**src/rtl/alu_mc.sv**
```systemverilog
// -----------------------------------------------------------------------------
// alu_mc -- parametrised multi-cycle ALU
//
// Sequential successor to the 8-bit combinational ALU. It keeps the same
// 16-opcode fsl map and {V,S,C,Z} status register, widened to WIDTH bits.
// Added over the combinational version:
//   - a valid/ready request/result handshake;
//   - registered result and flags;
//   - barrel shifts/rotates by B[SHW-1:0];
//   - a shift-add multiplier retiring one multiplier bit per cycle.
// Position in the datapath: between register-file read and writeback.
//
// Ports
//   clk        in   1      clock, rising edge
//   rst_n      in   1      asynchronous active-low reset
//   in_valid   in   1      operation request
//   in_ready   out  1      block can accept a request (state + out_valid only)
//   A          in   WIDTH  operand 1
//   B          in   WIDTH  operand 2 / shift-rotate amount in B[SHW-1:0]
//   fsl        in   4      opcode
//   out_valid  out  1      result, mul_high and SREG are valid
//   out_ready  in   1      consumer takes the result
//   result     out  WIDTH  low result (low product for MUL)
//   mul_high   out  WIDTH  high product for MUL, 0 otherwise
//   SREG       out  4      flags {V,S,C,Z}
// -----------------------------------------------------------------------------
module alu_mc #(
  parameter int WIDTH = 8,
  parameter int SHW   = $clog2(WIDTH)
) (
  input  logic             clk,
  input  logic             rst_n,
  input  logic             in_valid,
  output logic             in_ready,
  input  logic [WIDTH-1:0] A,
  input  logic [WIDTH-1:0] B,
  input  logic [3:0]       fsl,
  output logic             out_valid,
  input  logic             out_ready,
  output logic [WIDTH-1:0] result,
  output logic [WIDTH-1:0] mul_high,
  output logic [3:0]       SREG
);

  // ---------------------------------------------------------------------------
  // Opcode map and FSM states
  // ---------------------------------------------------------------------------
  typedef enum logic [3:0] {
    OP_ADD  = 4'h0, OP_SUB  = 4'h1, OP_ADDC = 4'h2, OP_SUBC = 4'h3,
    OP_XOR  = 4'h4, OP_AND  = 4'h5, OP_OR   = 4'h6, OP_NAND = 4'h7,
    OP_LSL  = 4'h8, OP_LSR  = 4'h9, OP_ASL  = 4'hA, OP_ASR  = 4'hB,
    OP_ROL  = 4'hC, OP_ROR  = 4'hD, OP_MUL  = 4'hE, OP_CMP  = 4'hF
  } op_e;

  typedef enum logic {
    ST_IDLE = 1'b0,
    ST_MUL  = 1'b1
  } state_e;

  // Flag bit positions inside SREG
  localparam int FV = 3;
  localparam int FS = 2;
  localparam int FC = 1;
  localparam int FZ = 0;

  localparam logic [SHW:0]   W_EXT    = (SHW+1)'(WIDTH);
  localparam logic [SHW-1:0] CNT_LAST = SHW'(WIDTH-1);

  // ---------------------------------------------------------------------------
  // State
  // ---------------------------------------------------------------------------
  state_e             state_reg;
  logic               out_valid_reg;
  logic [WIDTH-1:0]   result_reg;
  logic [WIDTH-1:0]   mul_high_reg;
  logic [3:0]         sreg_reg;

  // Multiplier working registers: multiplicand, and the running product
  // {prod_hi, prod_lo}. prod_lo starts as the multiplier and is consumed
  // from its LSB while product bits shift in from the top.
  logic [WIDTH-1:0]   mc_a_reg;
  logic [WIDTH-1:0]   prod_hi_reg;
  logic [WIDTH-1:0]   prod_lo_reg;
  logic [SHW-1:0]     cnt_reg;

  // ---------------------------------------------------------------------------
  // Single-cycle datapath (operates on live inputs; used at the accept edge)
  // ---------------------------------------------------------------------------
  op_e                op;
  logic [SHW-1:0]     shamt;
  logic               cin;
  logic [WIDTH:0]     sum_ext;
  logic [WIDTH:0]     diff_ext;
  logic [WIDTH:0]     lsl_ext;       // {last bit out, result}
  logic [WIDTH:0]     lsr_ext;       // {result, last bit out}
  logic signed [WIDTH:0] asr_src;
  logic signed [WIDTH:0] asr_ext;    // {result, last bit out}
  logic [2*WIDTH-1:0] rol_wide;
  logic [2*WIDTH-1:0] ror_wide;
  logic [WIDTH-1:0]   asl_lost_diff;
  logic               asl_v;

  logic [WIDTH-1:0]   alu_res;
  logic               alu_v;
  logic               alu_c;
  logic [3:0]         alu_flags;

  assign op    = op_e'(fsl);
  assign shamt = B[SHW-1:0];

  // Carry-in comes from the flag register as it stands at the accept edge,
  // i.e. the C of the previously completed operation.
  assign cin = ((op == OP_ADDC) || (op == OP_SUBC)) ? sreg_reg[FC] : 1'b0;

  assign sum_ext  = {1'b0, A} + {1'b0, B} + {{WIDTH{1'b0}}, cin};
  // Bit WIDTH of the zero-extended difference is the unsigned borrow.
  assign diff_ext = {1'b0, A} - {1'b0, B} - {{WIDTH{1'b0}}, cin};

  // Widened shifts capture the last bit shifted out in the extra position;
  // for a zero amount that position holds the 0 pad, giving C = 0.
  assign lsl_ext  = {1'b0, A} << shamt;
  assign lsr_ext  = {A, 1'b0} >> shamt;
  assign asr_src  = {A, 1'b0};
  assign asr_ext  = asr_src >>> shamt;

  // Rotates via a doubled operand: upper half after a left shift, lower half
  // after a right shift. Amount 0 returns A.
  assign rol_wide = {A, A} << shamt;
  assign ror_wide = {A, A} >> shamt;

  // ASL overflow: bit gi is shifted out when gi + n >= WIDTH; any such bit
  // that differs from the original sign bit means the value changed sign.
  for (genvar gi = 0; gi < WIDTH; gi++) begin : g_asl_lost
    assign asl_lost_diff[gi] =
      (((SHW+1)'(gi) + {1'b0, shamt}) >= W_EXT) && (A[gi] != A[WIDTH-1]);
  end

  assign asl_v = (|asl_lost_diff) || (lsl_ext[WIDTH-1] != A[WIDTH-1]);

  always_comb begin
    alu_res = '0;
    alu_v   = 1'b0;
    alu_c   = 1'b0;
    unique case (op)
      OP_ADD, OP_ADDC: begin
        alu_res = sum_ext[WIDTH-1:0];
        alu_c   = sum_ext[WIDTH];
        alu_v   = (A[WIDTH-1] == B[WIDTH-1]) &&
                  (sum_ext[WIDTH-1] != A[WIDTH-1]);
      end
      OP_SUB, OP_SUBC, OP_CMP: begin
        alu_res = diff_ext[WIDTH-1:0];
        alu_c   = diff_ext[WIDTH];
        alu_v   = (A[WIDTH-1] != B[WIDTH-1]) &&
                  (diff_ext[WIDTH-1] != A[WIDTH-1]);
      end
      OP_XOR:  alu_res = A ^ B;
      OP_AND:  alu_res = A & B;
      OP_OR:   alu_res = A | B;
      OP_NAND: alu_res = ~(A & B);
      OP_LSL: begin
        alu_res = lsl_ext[WIDTH-1:0];
        alu_c   = lsl_ext[WIDTH];
      end
      OP_ASL: begin
        alu_res = lsl_ext[WIDTH-1:0];
        alu_c   = lsl_ext[WIDTH];
        alu_v   = asl_v;
      end
      OP_LSR: begin
        alu_res = lsr_ext[WIDTH:1];
        alu_c   = lsr_ext[0];
      end
      OP_ASR: begin
        alu_res = asr_ext[WIDTH:1];
        alu_c   = asr_ext[0];
      end
      OP_ROL:  alu_res = rol_wide[2*WIDTH-1:WIDTH];
      OP_ROR:  alu_res = ror_wide[WIDTH-1:0];
      OP_MUL:  alu_res = '0;   // handled by the iterative path
      default: alu_res = '0;
    endcase
  end

  assign alu_flags = {alu_v, alu_res[WIDTH-1], alu_c, ~|alu_res};

  // ---------------------------------------------------------------------------
  // Shift-add multiplier step
  // ---------------------------------------------------------------------------
  logic [WIDTH:0]     mul_sum;
  logic [WIDTH-1:0]   mul_hi_next;
  logic [WIDTH-1:0]   mul_lo_next;
  logic [3:0]         mul_flags;

  assign mul_sum = {1'b0, prod_hi_reg} +
                   (prod_lo_reg[0] ? {1'b0, mc_a_reg} : {(WIDTH+1){1'b0}});
  // Shift the whole product right by one, the adder carry entering the top.
  assign {mul_hi_next, mul_lo_next} = {mul_sum, prod_lo_reg[WIDTH-1:1]};

  assign mul_flags = {|mul_hi_next, mul_hi_next[WIDTH-1], 1'b0,
                      ~|{mul_hi_next, mul_lo_next}};

  // ---------------------------------------------------------------------------
  // Control FSM and output registers
  // ---------------------------------------------------------------------------
  logic accept;

  assign in_ready = (state_reg == ST_IDLE) && !out_valid_reg;
  assign accept   = in_valid && in_ready;

  always_ff @(posedge clk or negedge rst_n) begin
    if (!rst_n) begin
      state_reg     <= ST_IDLE;
      out_valid_reg <= 1'b0;
      result_reg    <= '0;
      mul_high_reg  <= '0;
      sreg_reg      <= '0;
      mc_a_reg      <= '0;
      prod_hi_reg   <= '0;
      prod_lo_reg   <= '0;
      cnt_reg       <= '0;
    end else begin
      if (out_valid_reg && out_ready) begin
        out_valid_reg <= 1'b0;
      end

      unique case (state_reg)
        ST_IDLE: begin
          if (accept) begin
            if (op == OP_MUL) begin
              mc_a_reg    <= A;
              prod_hi_reg <= '0;
              prod_lo_reg <= B;
              cnt_reg     <= '0;
              state_reg   <= ST_MUL;
            end else begin
              result_reg    <= alu_res;
              mul_high_reg  <= '0;
              sreg_reg      <= alu_flags;
              out_valid_reg <= 1'b1;
            end
          end
        end

        ST_MUL: begin
          prod_hi_reg <= mul_hi_next;
          prod_lo_reg <= mul_lo_next;
          cnt_reg     <= cnt_reg + 1'b1;
          if (cnt_reg == CNT_LAST) begin
            result_reg    <= mul_lo_next;
            mul_high_reg  <= mul_hi_next;
            sreg_reg      <= mul_flags;
            out_valid_reg <= 1'b1;
            state_reg     <= ST_IDLE;
          end
        end

        default: state_reg <= ST_IDLE;
      endcase
    end
  end

  assign out_valid = out_valid_reg;
  assign result    = result_reg;
  assign mul_high  = mul_high_reg;
  assign SREG      = sreg_reg;

endmodule

```
**config.mk**
```make
export PLATFORM = asap7
export DESIGN_NAME = alu_mc
export DESIGN_NICKNAME = d
export VERILOG_FILES = /design/src/rtl/alu_mc.sv
export SDC_FILE = /design/constraint.sdc
export NUM_CORES = 1
export LEC_CHECK = 0
export ABC_AREA = 1
export BUFFER_PORTS_ARGS = -buffer_cell BUFx2_ASAP7_75t_R
export CAP_MARGIN = 20
export CORE_UTILIZATION = 45
export CORNER = BC
export DETAILED_ROUTE_END_ITERATION = 10
export HOLD_SLACK_MARGIN = 15.0
export PLACE_DENSITY = 0.67
export SLEW_MARGIN = 10
export SYNTH_ARGS = -nofsm -noshare
export SYNTH_HDL_FRONTEND = slang
export SYNTH_SLANG_ARGS = --single-unit
```
**constraint.sdc**
```tcl
# times in ps, capacitances in fF
create_clock -name clk -period 350 [get_ports clk]
set_input_delay 35 -clock clk [delete_from_list [all_inputs] [get_ports clk]]
set_output_delay 35 -clock clk [all_outputs]
set_load 2 [all_outputs]
```
==> results of run 1 <==
-- cell usage after synthesis --
cell type    instances
AND2x2              24
AND2x4               3
AND3x1              27
AND4x1               2
AND5x1               1
AO21x1              56
AO21x2               1
AO221x1              5
AO22x1               4
AO32x1               4
AOI211x1             1
AOI21x1             66
AOI221x1             2
AOI22x1              2
BUFx2               16
BUFx3                4
BUFx4f               3
BUFx6f              11
DFFASRHQNx1         49
FAx1                11
INVx1              103
INVx2                9
INVx3                5
INVx5                1
NAND2x1             73
NAND2x2              8
NAND3x1             10
NOR2x1              99
NOR2x2               7
NOR3x1               6
OA21x2              18
OA22x2               4
OAI21x1             61
OAI22x1              3
OR2x2                7
OR3x1                3
OR4x1                3
TIEHIx1              1
XNOR2x1              1
XNOR2x2              7
XOR2x1               1
XOR2x2               9
-- kinds of logic after synthesis --
group / Yosys count / synth area share
other: 1 / 0.000519
xor gates and xnor gates: 18 / 0.0346
DFF: 49 / 0.221
and+or+nand+nor: 273 / 0.311
AOI/OAI and AO/OA: 227 / 0.300
adders and majority gates: 11 / 0.0267
buffers and inverters: 152 / 0.106
-- worst paths after layout --
kind,start,to,slack (ps),cells past startpoint
max,prod_lo_reg[0],SREG[3],25,14
min,rst_n,mul_high[2],17,1
max reg2reg,prod_lo_reg[0],SREG[3],25,14
min reg2reg,result[6],result[6],39,1
max in group asynchronous,rst_n,result[1],299,1
min in group clk,out_ready,out_valid,20,4
-- metal layers --
layer  GRT usage  vias up  wire, um
M5        0.0140        0        28
M3         0.192      306       937
M7             0        -         0
M2         0.229     3573       747
M6             0        0         0
M1             -     2460         -
M4        0.0178       20       168
-- cell type report --
cell class / count / area share
multi-input cells: 529 / 0.618
flip-flops and latches: 49 / 0.203
inverters: 118 / 0.0600
repair buffers: 66 / 0.0549
well taps: 100 / 0.0318
tie cells: 49 / 0.0234
clock buffers: 7 / 0.00827
clock inverters: 1 / 0.000796
-- critical path: stages, from the launching register on --
cell and delay, ps:
DFFASRHQNx1 49, INVx1 12, NAND2x1 17, NOR2x1 10
OA22x2 19, AO21x1 18, FAx1 21, FAx1 24
FAx1 21, INVx1 13, FAx1 44, AND3x1 19
AND4x1 16, AO21x1 18, OAI21x1 9
-- power breakdown --
group / switching [mW] / total (mW) / internal [mW]
combinational: 0.412 / 0.704 / 0.291
clock: 0.0681 / 0.121 / 0.0525
sequential: 0.0579 / 0.377 / 0.320
-- what timing repair did --
action	4_1_cts	5_1_grt
hold endpoints to repair	5	0
gates resized for setup	0	0
hold buffers	6	0
endpoints found under the setup margin	0	0
==> results.cfg, run 1 <==
[pwr]
power_leakage_nw = 50.0
irDropWorstVdd_v = 0.00416
power.density_mw_per_mm2 = 13100
p_total_mw = 1.20

[global_routing]
grt_usage = 0.0936
grt_pass1_vias = 5771
grt_max_degree = 50
overflow = 0
grt_pass1_wl_mm = 2.97

[floorplanning]
die_x_um = 15.7
die_h_um = 15.7
start_util = 0.458
design.die.area_um2 = 246
rows = 50
io_pins = 46
design.core.area_um2 = 184

[clock_tree]
cts_tree = done
cts-root-buf = BUFx4
clock_sinks = 49
htreeDepth = 2
cts_setup_buffers = 0
clockBufferDepth = 2
clk_latency_ps = 44
numCtsBuffers = 5
clkTransAtPathRegs_ps = 23

[sta]
tns_ps = 0
fin_crit_sh = 0.927
fin_crit_ps = 325
clock_skew_ps = 3.89
timing.hold.ws_ps = 17.4
finalMaxSlewViolations = 0
slew_headroom = 0.503
worstMarginPinSlew_ps = 159
fmax_mhz = 3080
final_hold_viol_count = 0
setup_viol = 0
setup_slack_ps = 25.5
grt_setup_unrepaired = no

[logic_synthesis]
synth_top_area_frac = 0.221
yosysTopAreaCell = DFFASRHQNx1
synth_seq_cells = 49
syn_inst = 731
synth.distinct_cells = 42
syn_area_per_cell_um2 = 0.115
netlist_top_cells_area = DFFASRHQNx1 22%, NOR2x1 10%, AOI21x1 9.1%
syn_area_um2 = 84.2
yosys_warnings = 1
yosysSeqAreaShare = 0.221

[finish]
stdcell_area_um2 = 91.6
regArea_um2 = 18.6
drive_gt1_frac = 0.216
syn_to_final_growth_pct = 8.80
antenna_cells = 0
fin_cells = 919
multi_input_area_um2 = 56.6
fillers = 1063
final_common_cell = INVx1
fin_util = 0.499
layout.nets = 853
final_cell_mix = 103 x INVx1, 99 x NOR2x1, 73 x NAND2x1

[routing]
vias = 6359
drt_iter0_drc = 164
drc = 0
routed_wirelength_mm = 1.88
routedWlPerCell_um = 2.05
viasPerCell = 6.92
firstDrtPassIters = 3
ant_nets = 0

[placed_design]
place_congestion = 0.593
placed_cell_area_um2 = 90.4
place_inst = 905
io_buffers = 45
hpwlAfterDp_mm = 1.54
dpl_worst_slack_ps = 24.2

[outcome]
outcome = complete, no violations

[worst_setup_path]
end_kind = register
critPathArrivalTime_ps = 355
cp_max_fo = 3
cp-start-kind = register
path_class = reg2reg
critical_path_required_ps = 381

[worst_hold_path]
hold_path.class = in2async

[flow_run]
cap_violations = 0
Power figures use the tool's default switching activity.
==> run 2, diff against run 1 <==
- MAX_ROUTING_LAYER: not set -> M5
- PLACE_DENSITY: 0.67 -> not set
- clock period: 350 -> 300 ps (I/O delays scaled with it)
==> results.cfg, run 2 (synthesized netlist as in run 1, its figures left out) <==
[global_routing]
grt_usage = 0.131
overflow = 0
grt_pass1_vias = 6106
grt_pass1_wl_mm = 3.17
grt_max_degree = 50

[worst_setup_path]
cp_slowest_cell = DFFASRHQNx1
critical_path_required_ps = 330
path_class = reg2reg
cp_cell_sequence = NOR2x1 > AND2x2 > OA22x2 > AO21x1 > FAx1 > FAx1 > FAx1 > INVx1 > FAx1 > AND3x1 > AND4x1 > AO21x1 > OAI21x1
worstRegToRegCells = 13
r2r-start = prod_lo_reg[0]
critPathArrivalTime_ps = 353
cp-start-kind = register
critical-path-max-stage-delay_ps = 52
cp_common_cell = FAx1
cp_max_fo = 3
rrSetupSlack_ps = -23
r2r-end = SREG[3]
end_kind = register

[sta]
finalMaxSlewViolations = 0
fin_crit_ps = 323
tns_ps = -77.1
clock_skew_ps = 3.63
setup_viol = 10
fin_crit_sh = 1.08
final_hold_viol_count = 0
grt_setup_unrepaired = yes
slew_headroom = 0.482
fmax_mhz = 3100
setup_slack_ps = -22.8
worstMarginPinSlew_ps = 166

[routing]
dr_wl_m4_um = 162
wl_m2_um = 750
firstDrtPassIters = 4
vias = 6561
routedWlPerCell_um = 2.13
wl_m3_mm = 1.07
viasPerCell = 6.91
drt_iter0_drc = 159
drc = 0
ant_nets = 0
routed_wirelength_mm = 2.02

[placed_design]
place_congestion = 0.666
io_buffers = 45
dpl_worst_slack_ps = -18.9
placed_cell_area_um2 = 92.1
hpwlAfterDp_mm = 1.65

[clock_tree]
clockBufferDepth = 2
clock_sinks = 49
htreeDepth = 2
numCtsBuffers = 5
clkTransAtPathRegs_ps = 23
cts_tree = done
cts-root-buf = BUFx4
clk_latency_ps = 45

[finish]
stdcell_area_um2 = 94.7
final_cell_mix = 101 x INVx1, 99 x NOR2x1, 72 x NAND2x1
drive_gt1_frac = 0.249
layout.nets = 884
antenna_cells = 0
final_common_cell = INVx1
fin_util = 0.516
syn_to_final_growth_pct = 12.5

[pwr]
power.density_mw_per_mm2 = 15500
power_leakage_nw = 53.0
irDropWorstVdd_v = 0.00450
p_total_mw = 1.47

[floorplanning]
io_pins = 46
die_h_um = 15.7
rows = 50
design.die.area_um2 = 246
design.core.area_um2 = 184
die_x_um = 15.7
start_util = 0.458

[worst_hold_path]
hold_path.class = in2async

[outcome]
outcome = finished, violations left
violations = negative setup slack

[flow_run]
cap_violations = 0
run 2: cell types whose count changed in the layout (fill, tap and decap cells not counted), moves of 2 or more:
cell,delta
BUFx2,+2
BUFx3,+26
BUFx6f,+2
INVx1,-2
INVx2,+2
run 2: cell type report:
| class | instances | area (um^2) |
|---|---|---|
| Clock inverter | 2 | 0.146 |
| Timing Repair Buffer | 97 | 7.81 |
| Multi-Input combinational cell | 529 | 56.9 |
| Tie cell | 49 | 2.14 |
| Inverter | 118 | 5.53 |
| Fill cell | 1049 | 89.0 |
| Tap cell | 100 | 2.92 |
| Sequential cell | 49 | 18.6 |
| Clock buffer | 6 | 0.744 |
run 2: per-stage QoR:
| step | hold WS, ps | instances |
|---|---|---|
| 6_report | 13.3 | 950 |
| 5_1_grt | 19.0 | 950 |
| 4_1_cts | 18.1 | 942 |
| 3_5_place_dp | 37.9 | 923 |
| 3_3_place_gp | 37.8 | 923 |
| 2_1_floorplan | 13.1 | 779 |
run 2: how the worst max path moves through the flow:
stage	from	end	cells after the start
3_3_place_gp	prod_lo_reg[0]	SREG[3]	13
4_1_cts	prod_lo_reg[0]	SREG[3]	13
3_5_place_dp	prod_lo_reg[0]	SREG[3]	13
6_report	prod_lo_reg[0]	SREG[3]	13
2_1_floorplan	prod_lo_reg[0]	SREG[3]	14
5_1_grt	prod_lo_reg[0]	SREG[3]	13
run 2: critical path: cells and delay by family (launching register included):
| kind | cells | cell delay, ps |
|---|---|---|
| AO/OA/AOI/OAI | 4 | 62 |
| adder cells (fa/ha/maj) | 4 | 112 |
| buffers and inverters | 1 | 13 |
| flip-flops | 1 | 52 |
| AND/OR/NAND/NOR | 4 | 69 |
run 2: repair_timing:
item | CTS | global route
pin swaps | 3 | 19
setup buffers | 2 | 8
hold endpoints to repair | 7 | 0
hold buffers | 9 | 0
endpoints found under the setup margin | 11 | 13
gates resized for setup | 1 | 4
run 2: per-layer routing:
layer	track usage	part of all wire
M2	0.229	0.37
M3	0.223	0.53
M4	0.0127	0.080
M5	0.0178	0.018
M6	-	0
M7	-	0
run 2: power by group:
| part | leakage, nW | switching (mW) | internal, mW |
|---|---|---|---|
| combinational | 46.9 | 0.498 | 0.379 |
| sequential | 5.41 | 0.0686 | 0.373 |
| clock | 0.707 | 0.0830 | 0.0663 |
| total | 53.0 | 0.649 | 0.818 |
==> run 3, diff against run 2 <==
- GPL_TIMING_DRIVEN: not set -> 0
==> results.cfg, run 3 (synthesized netlist as in run 1, its figures left out) <==
[sta]
finalMaxSlewViolations = 0
fin_crit_sh = 1.07
timing.hold.ws_ps = 10.8
slew_headroom = 0.462
fmax_mhz = 3110
setup_slack_ps = -21.9
fin_crit_ps = 322
grt_setup_unrepaired = yes
final_hold_viol_count = 0
worstMarginPinSlew_ps = 172
setup_viol = 9
clock_skew_ps = 2.98

[worst_setup_path]
worstRegToRegCells = 14
cp_max_fo = 4
critical-path-max-stage-delay_ps = 54
cp_common_cell = FAx1
cp-start-kind = register
critical_path_required_ps = 331
path_class = reg2reg
critPathArrivalTime_ps = 353
end_kind = register
cp.depth = 14
cp_cell_sequence = INVx2 > NAND2x2 > NOR2x1 > OA22x2 > AO21x1 > FAx1 > FAx1 > FAx1 > INVx1 > FAx1 > AND3x1 > AND4x1 > AO21x1 > OAI21x1
cp_slowest_cell = DFFASRHQNx1
path_buf_inv = 2
cp_top_family = adder cells

[finish]
syn_to_final_growth_pct = 12.9
final_cell_mix = 101 x INVx1, 99 x NOR2x1, 72 x NAND2x1
layout.nets = 882
final_common_cell = INVx1
antenna_cells = 0
stdcell_area_um2 = 95.1
drive_gt1_frac = 0.249

[flow_run]
cap_violations = 0

[placed_design]
place_congestion = 0.639
io_buffers = 35
hpwlAfterDp_mm = 1.68
placed_cell_area_um2 = 91.9
dpl_worst_slack_ps = -44.8

[routing]
drc = 0
ant_nets = 0
routed_wirelength_mm = 2.04
vias = 6543
routedWlPerCell_um = 2.15
viasPerCell = 6.90
firstDrtPassIters = 3
drt_iter0_drc = 95

[floorplanning]
start_util = 0.458
rows = 50
die_h_um = 15.7
design.die.area_um2 = 246
io_pins = 46
die_x_um = 15.7
design.core.area_um2 = 184

[global_routing]
grt_pass1_vias = 6118
grt_pass1_wl_mm = 3.20
grt_max_degree = 50
overflow = 0
grt_usage = 0.132

[clock_tree]
clockBufferDepth = 2
cts-root-buf = BUFx4
clk_latency_ps = 44
numCtsBuffers = 5
htreeDepth = 2
cts_tree = done
clkTransAtPathRegs_ps = 21
clock_sinks = 49

[pwr]
power_leakage_nw = 53.2
p_total_mw = 1.44
power.density_mw_per_mm2 = 15200
irDropWorstVdd_v = 0.00403

[worst_hold_path]
hold_path.class = in2async

[outcome]
violations = negative setup slack
outcome = finished, violations left
run 3: changes by cell type in the layout (fill, tap and decap cells not counted), sizes merged:
| cell | change |
|---|---|
| BUF | -1 |
| INV | -1 |
run 3: power breakdown:
part	switching [mW]	total, mW	internal, mW
Clock	0.0792	0.130	0.0509
Sequential	0.0678	0.441	0.373
Combinational	0.500	0.871	0.371
run 3: metrics by stage:
stage / instances / TNS (ps) / utilization
2_1_floorplan: 779 / -115 / -
3_5_place_dp: 914 / -366 / 0.500
4_1_cts: 944 / -109 / 0.516
6_report: 948 / -94.8 / 0.518
5_1_grt: 948 / -237 / 0.518
3_3_place_gp: 914 / -342 / 0.500
run 3: final cells by class:
class | count | area (um^2)
Fill cell | 1053 | 88.6
Sequential cell | 49 | 18.6
Clock inverter | 1 | 0.0875
Clock buffer | 7 | 0.656
Buffer | 34 | 3.47
Timing Repair Buffer | 61 | 4.74
Inverter | 118 | 5.53
Multi-Input combinational cell | 529 | 57.0
Tie cell | 49 | 2.14
Tap cell | 100 | 2.92
run 3: routing by layer:
layer / wire (um) / GRT usage / vias up
M1: - / - / 2518
M2: 779 / 0.231 / 3701
M3: 1090 / 0.228 / 299
M4: 130 / 0.00962 / 25
M5: 43 / 0.0185 / 0
M6: 0 / - / 0
M7: 0 / - / -
run 3: path summary, 6_finish.rpt:
kind	slack [ps]	to	startpoint
hold reg to reg	39	result[6]	result[6]
min in group clk	18	mc_a_reg[5]	A[5]
setup reg to reg	-22	SREG[3]	prod_lo_reg[0]
setup / recovery	-22	SREG[3]	prod_lo_reg[0]
max in group asynchronous	249	prod_lo_reg[5]	rst_n
hold / removal	11	mul_high[2]	rst_n
run 3: what timing repair did:
item                                    CTS  global route
pin swaps                                14            10
setup buffers                            12             4
hold endpoints to repair                  8             0
hold buffers                             10             0
gates resized for setup                   6             0
endpoints found under the setup margin   15            14
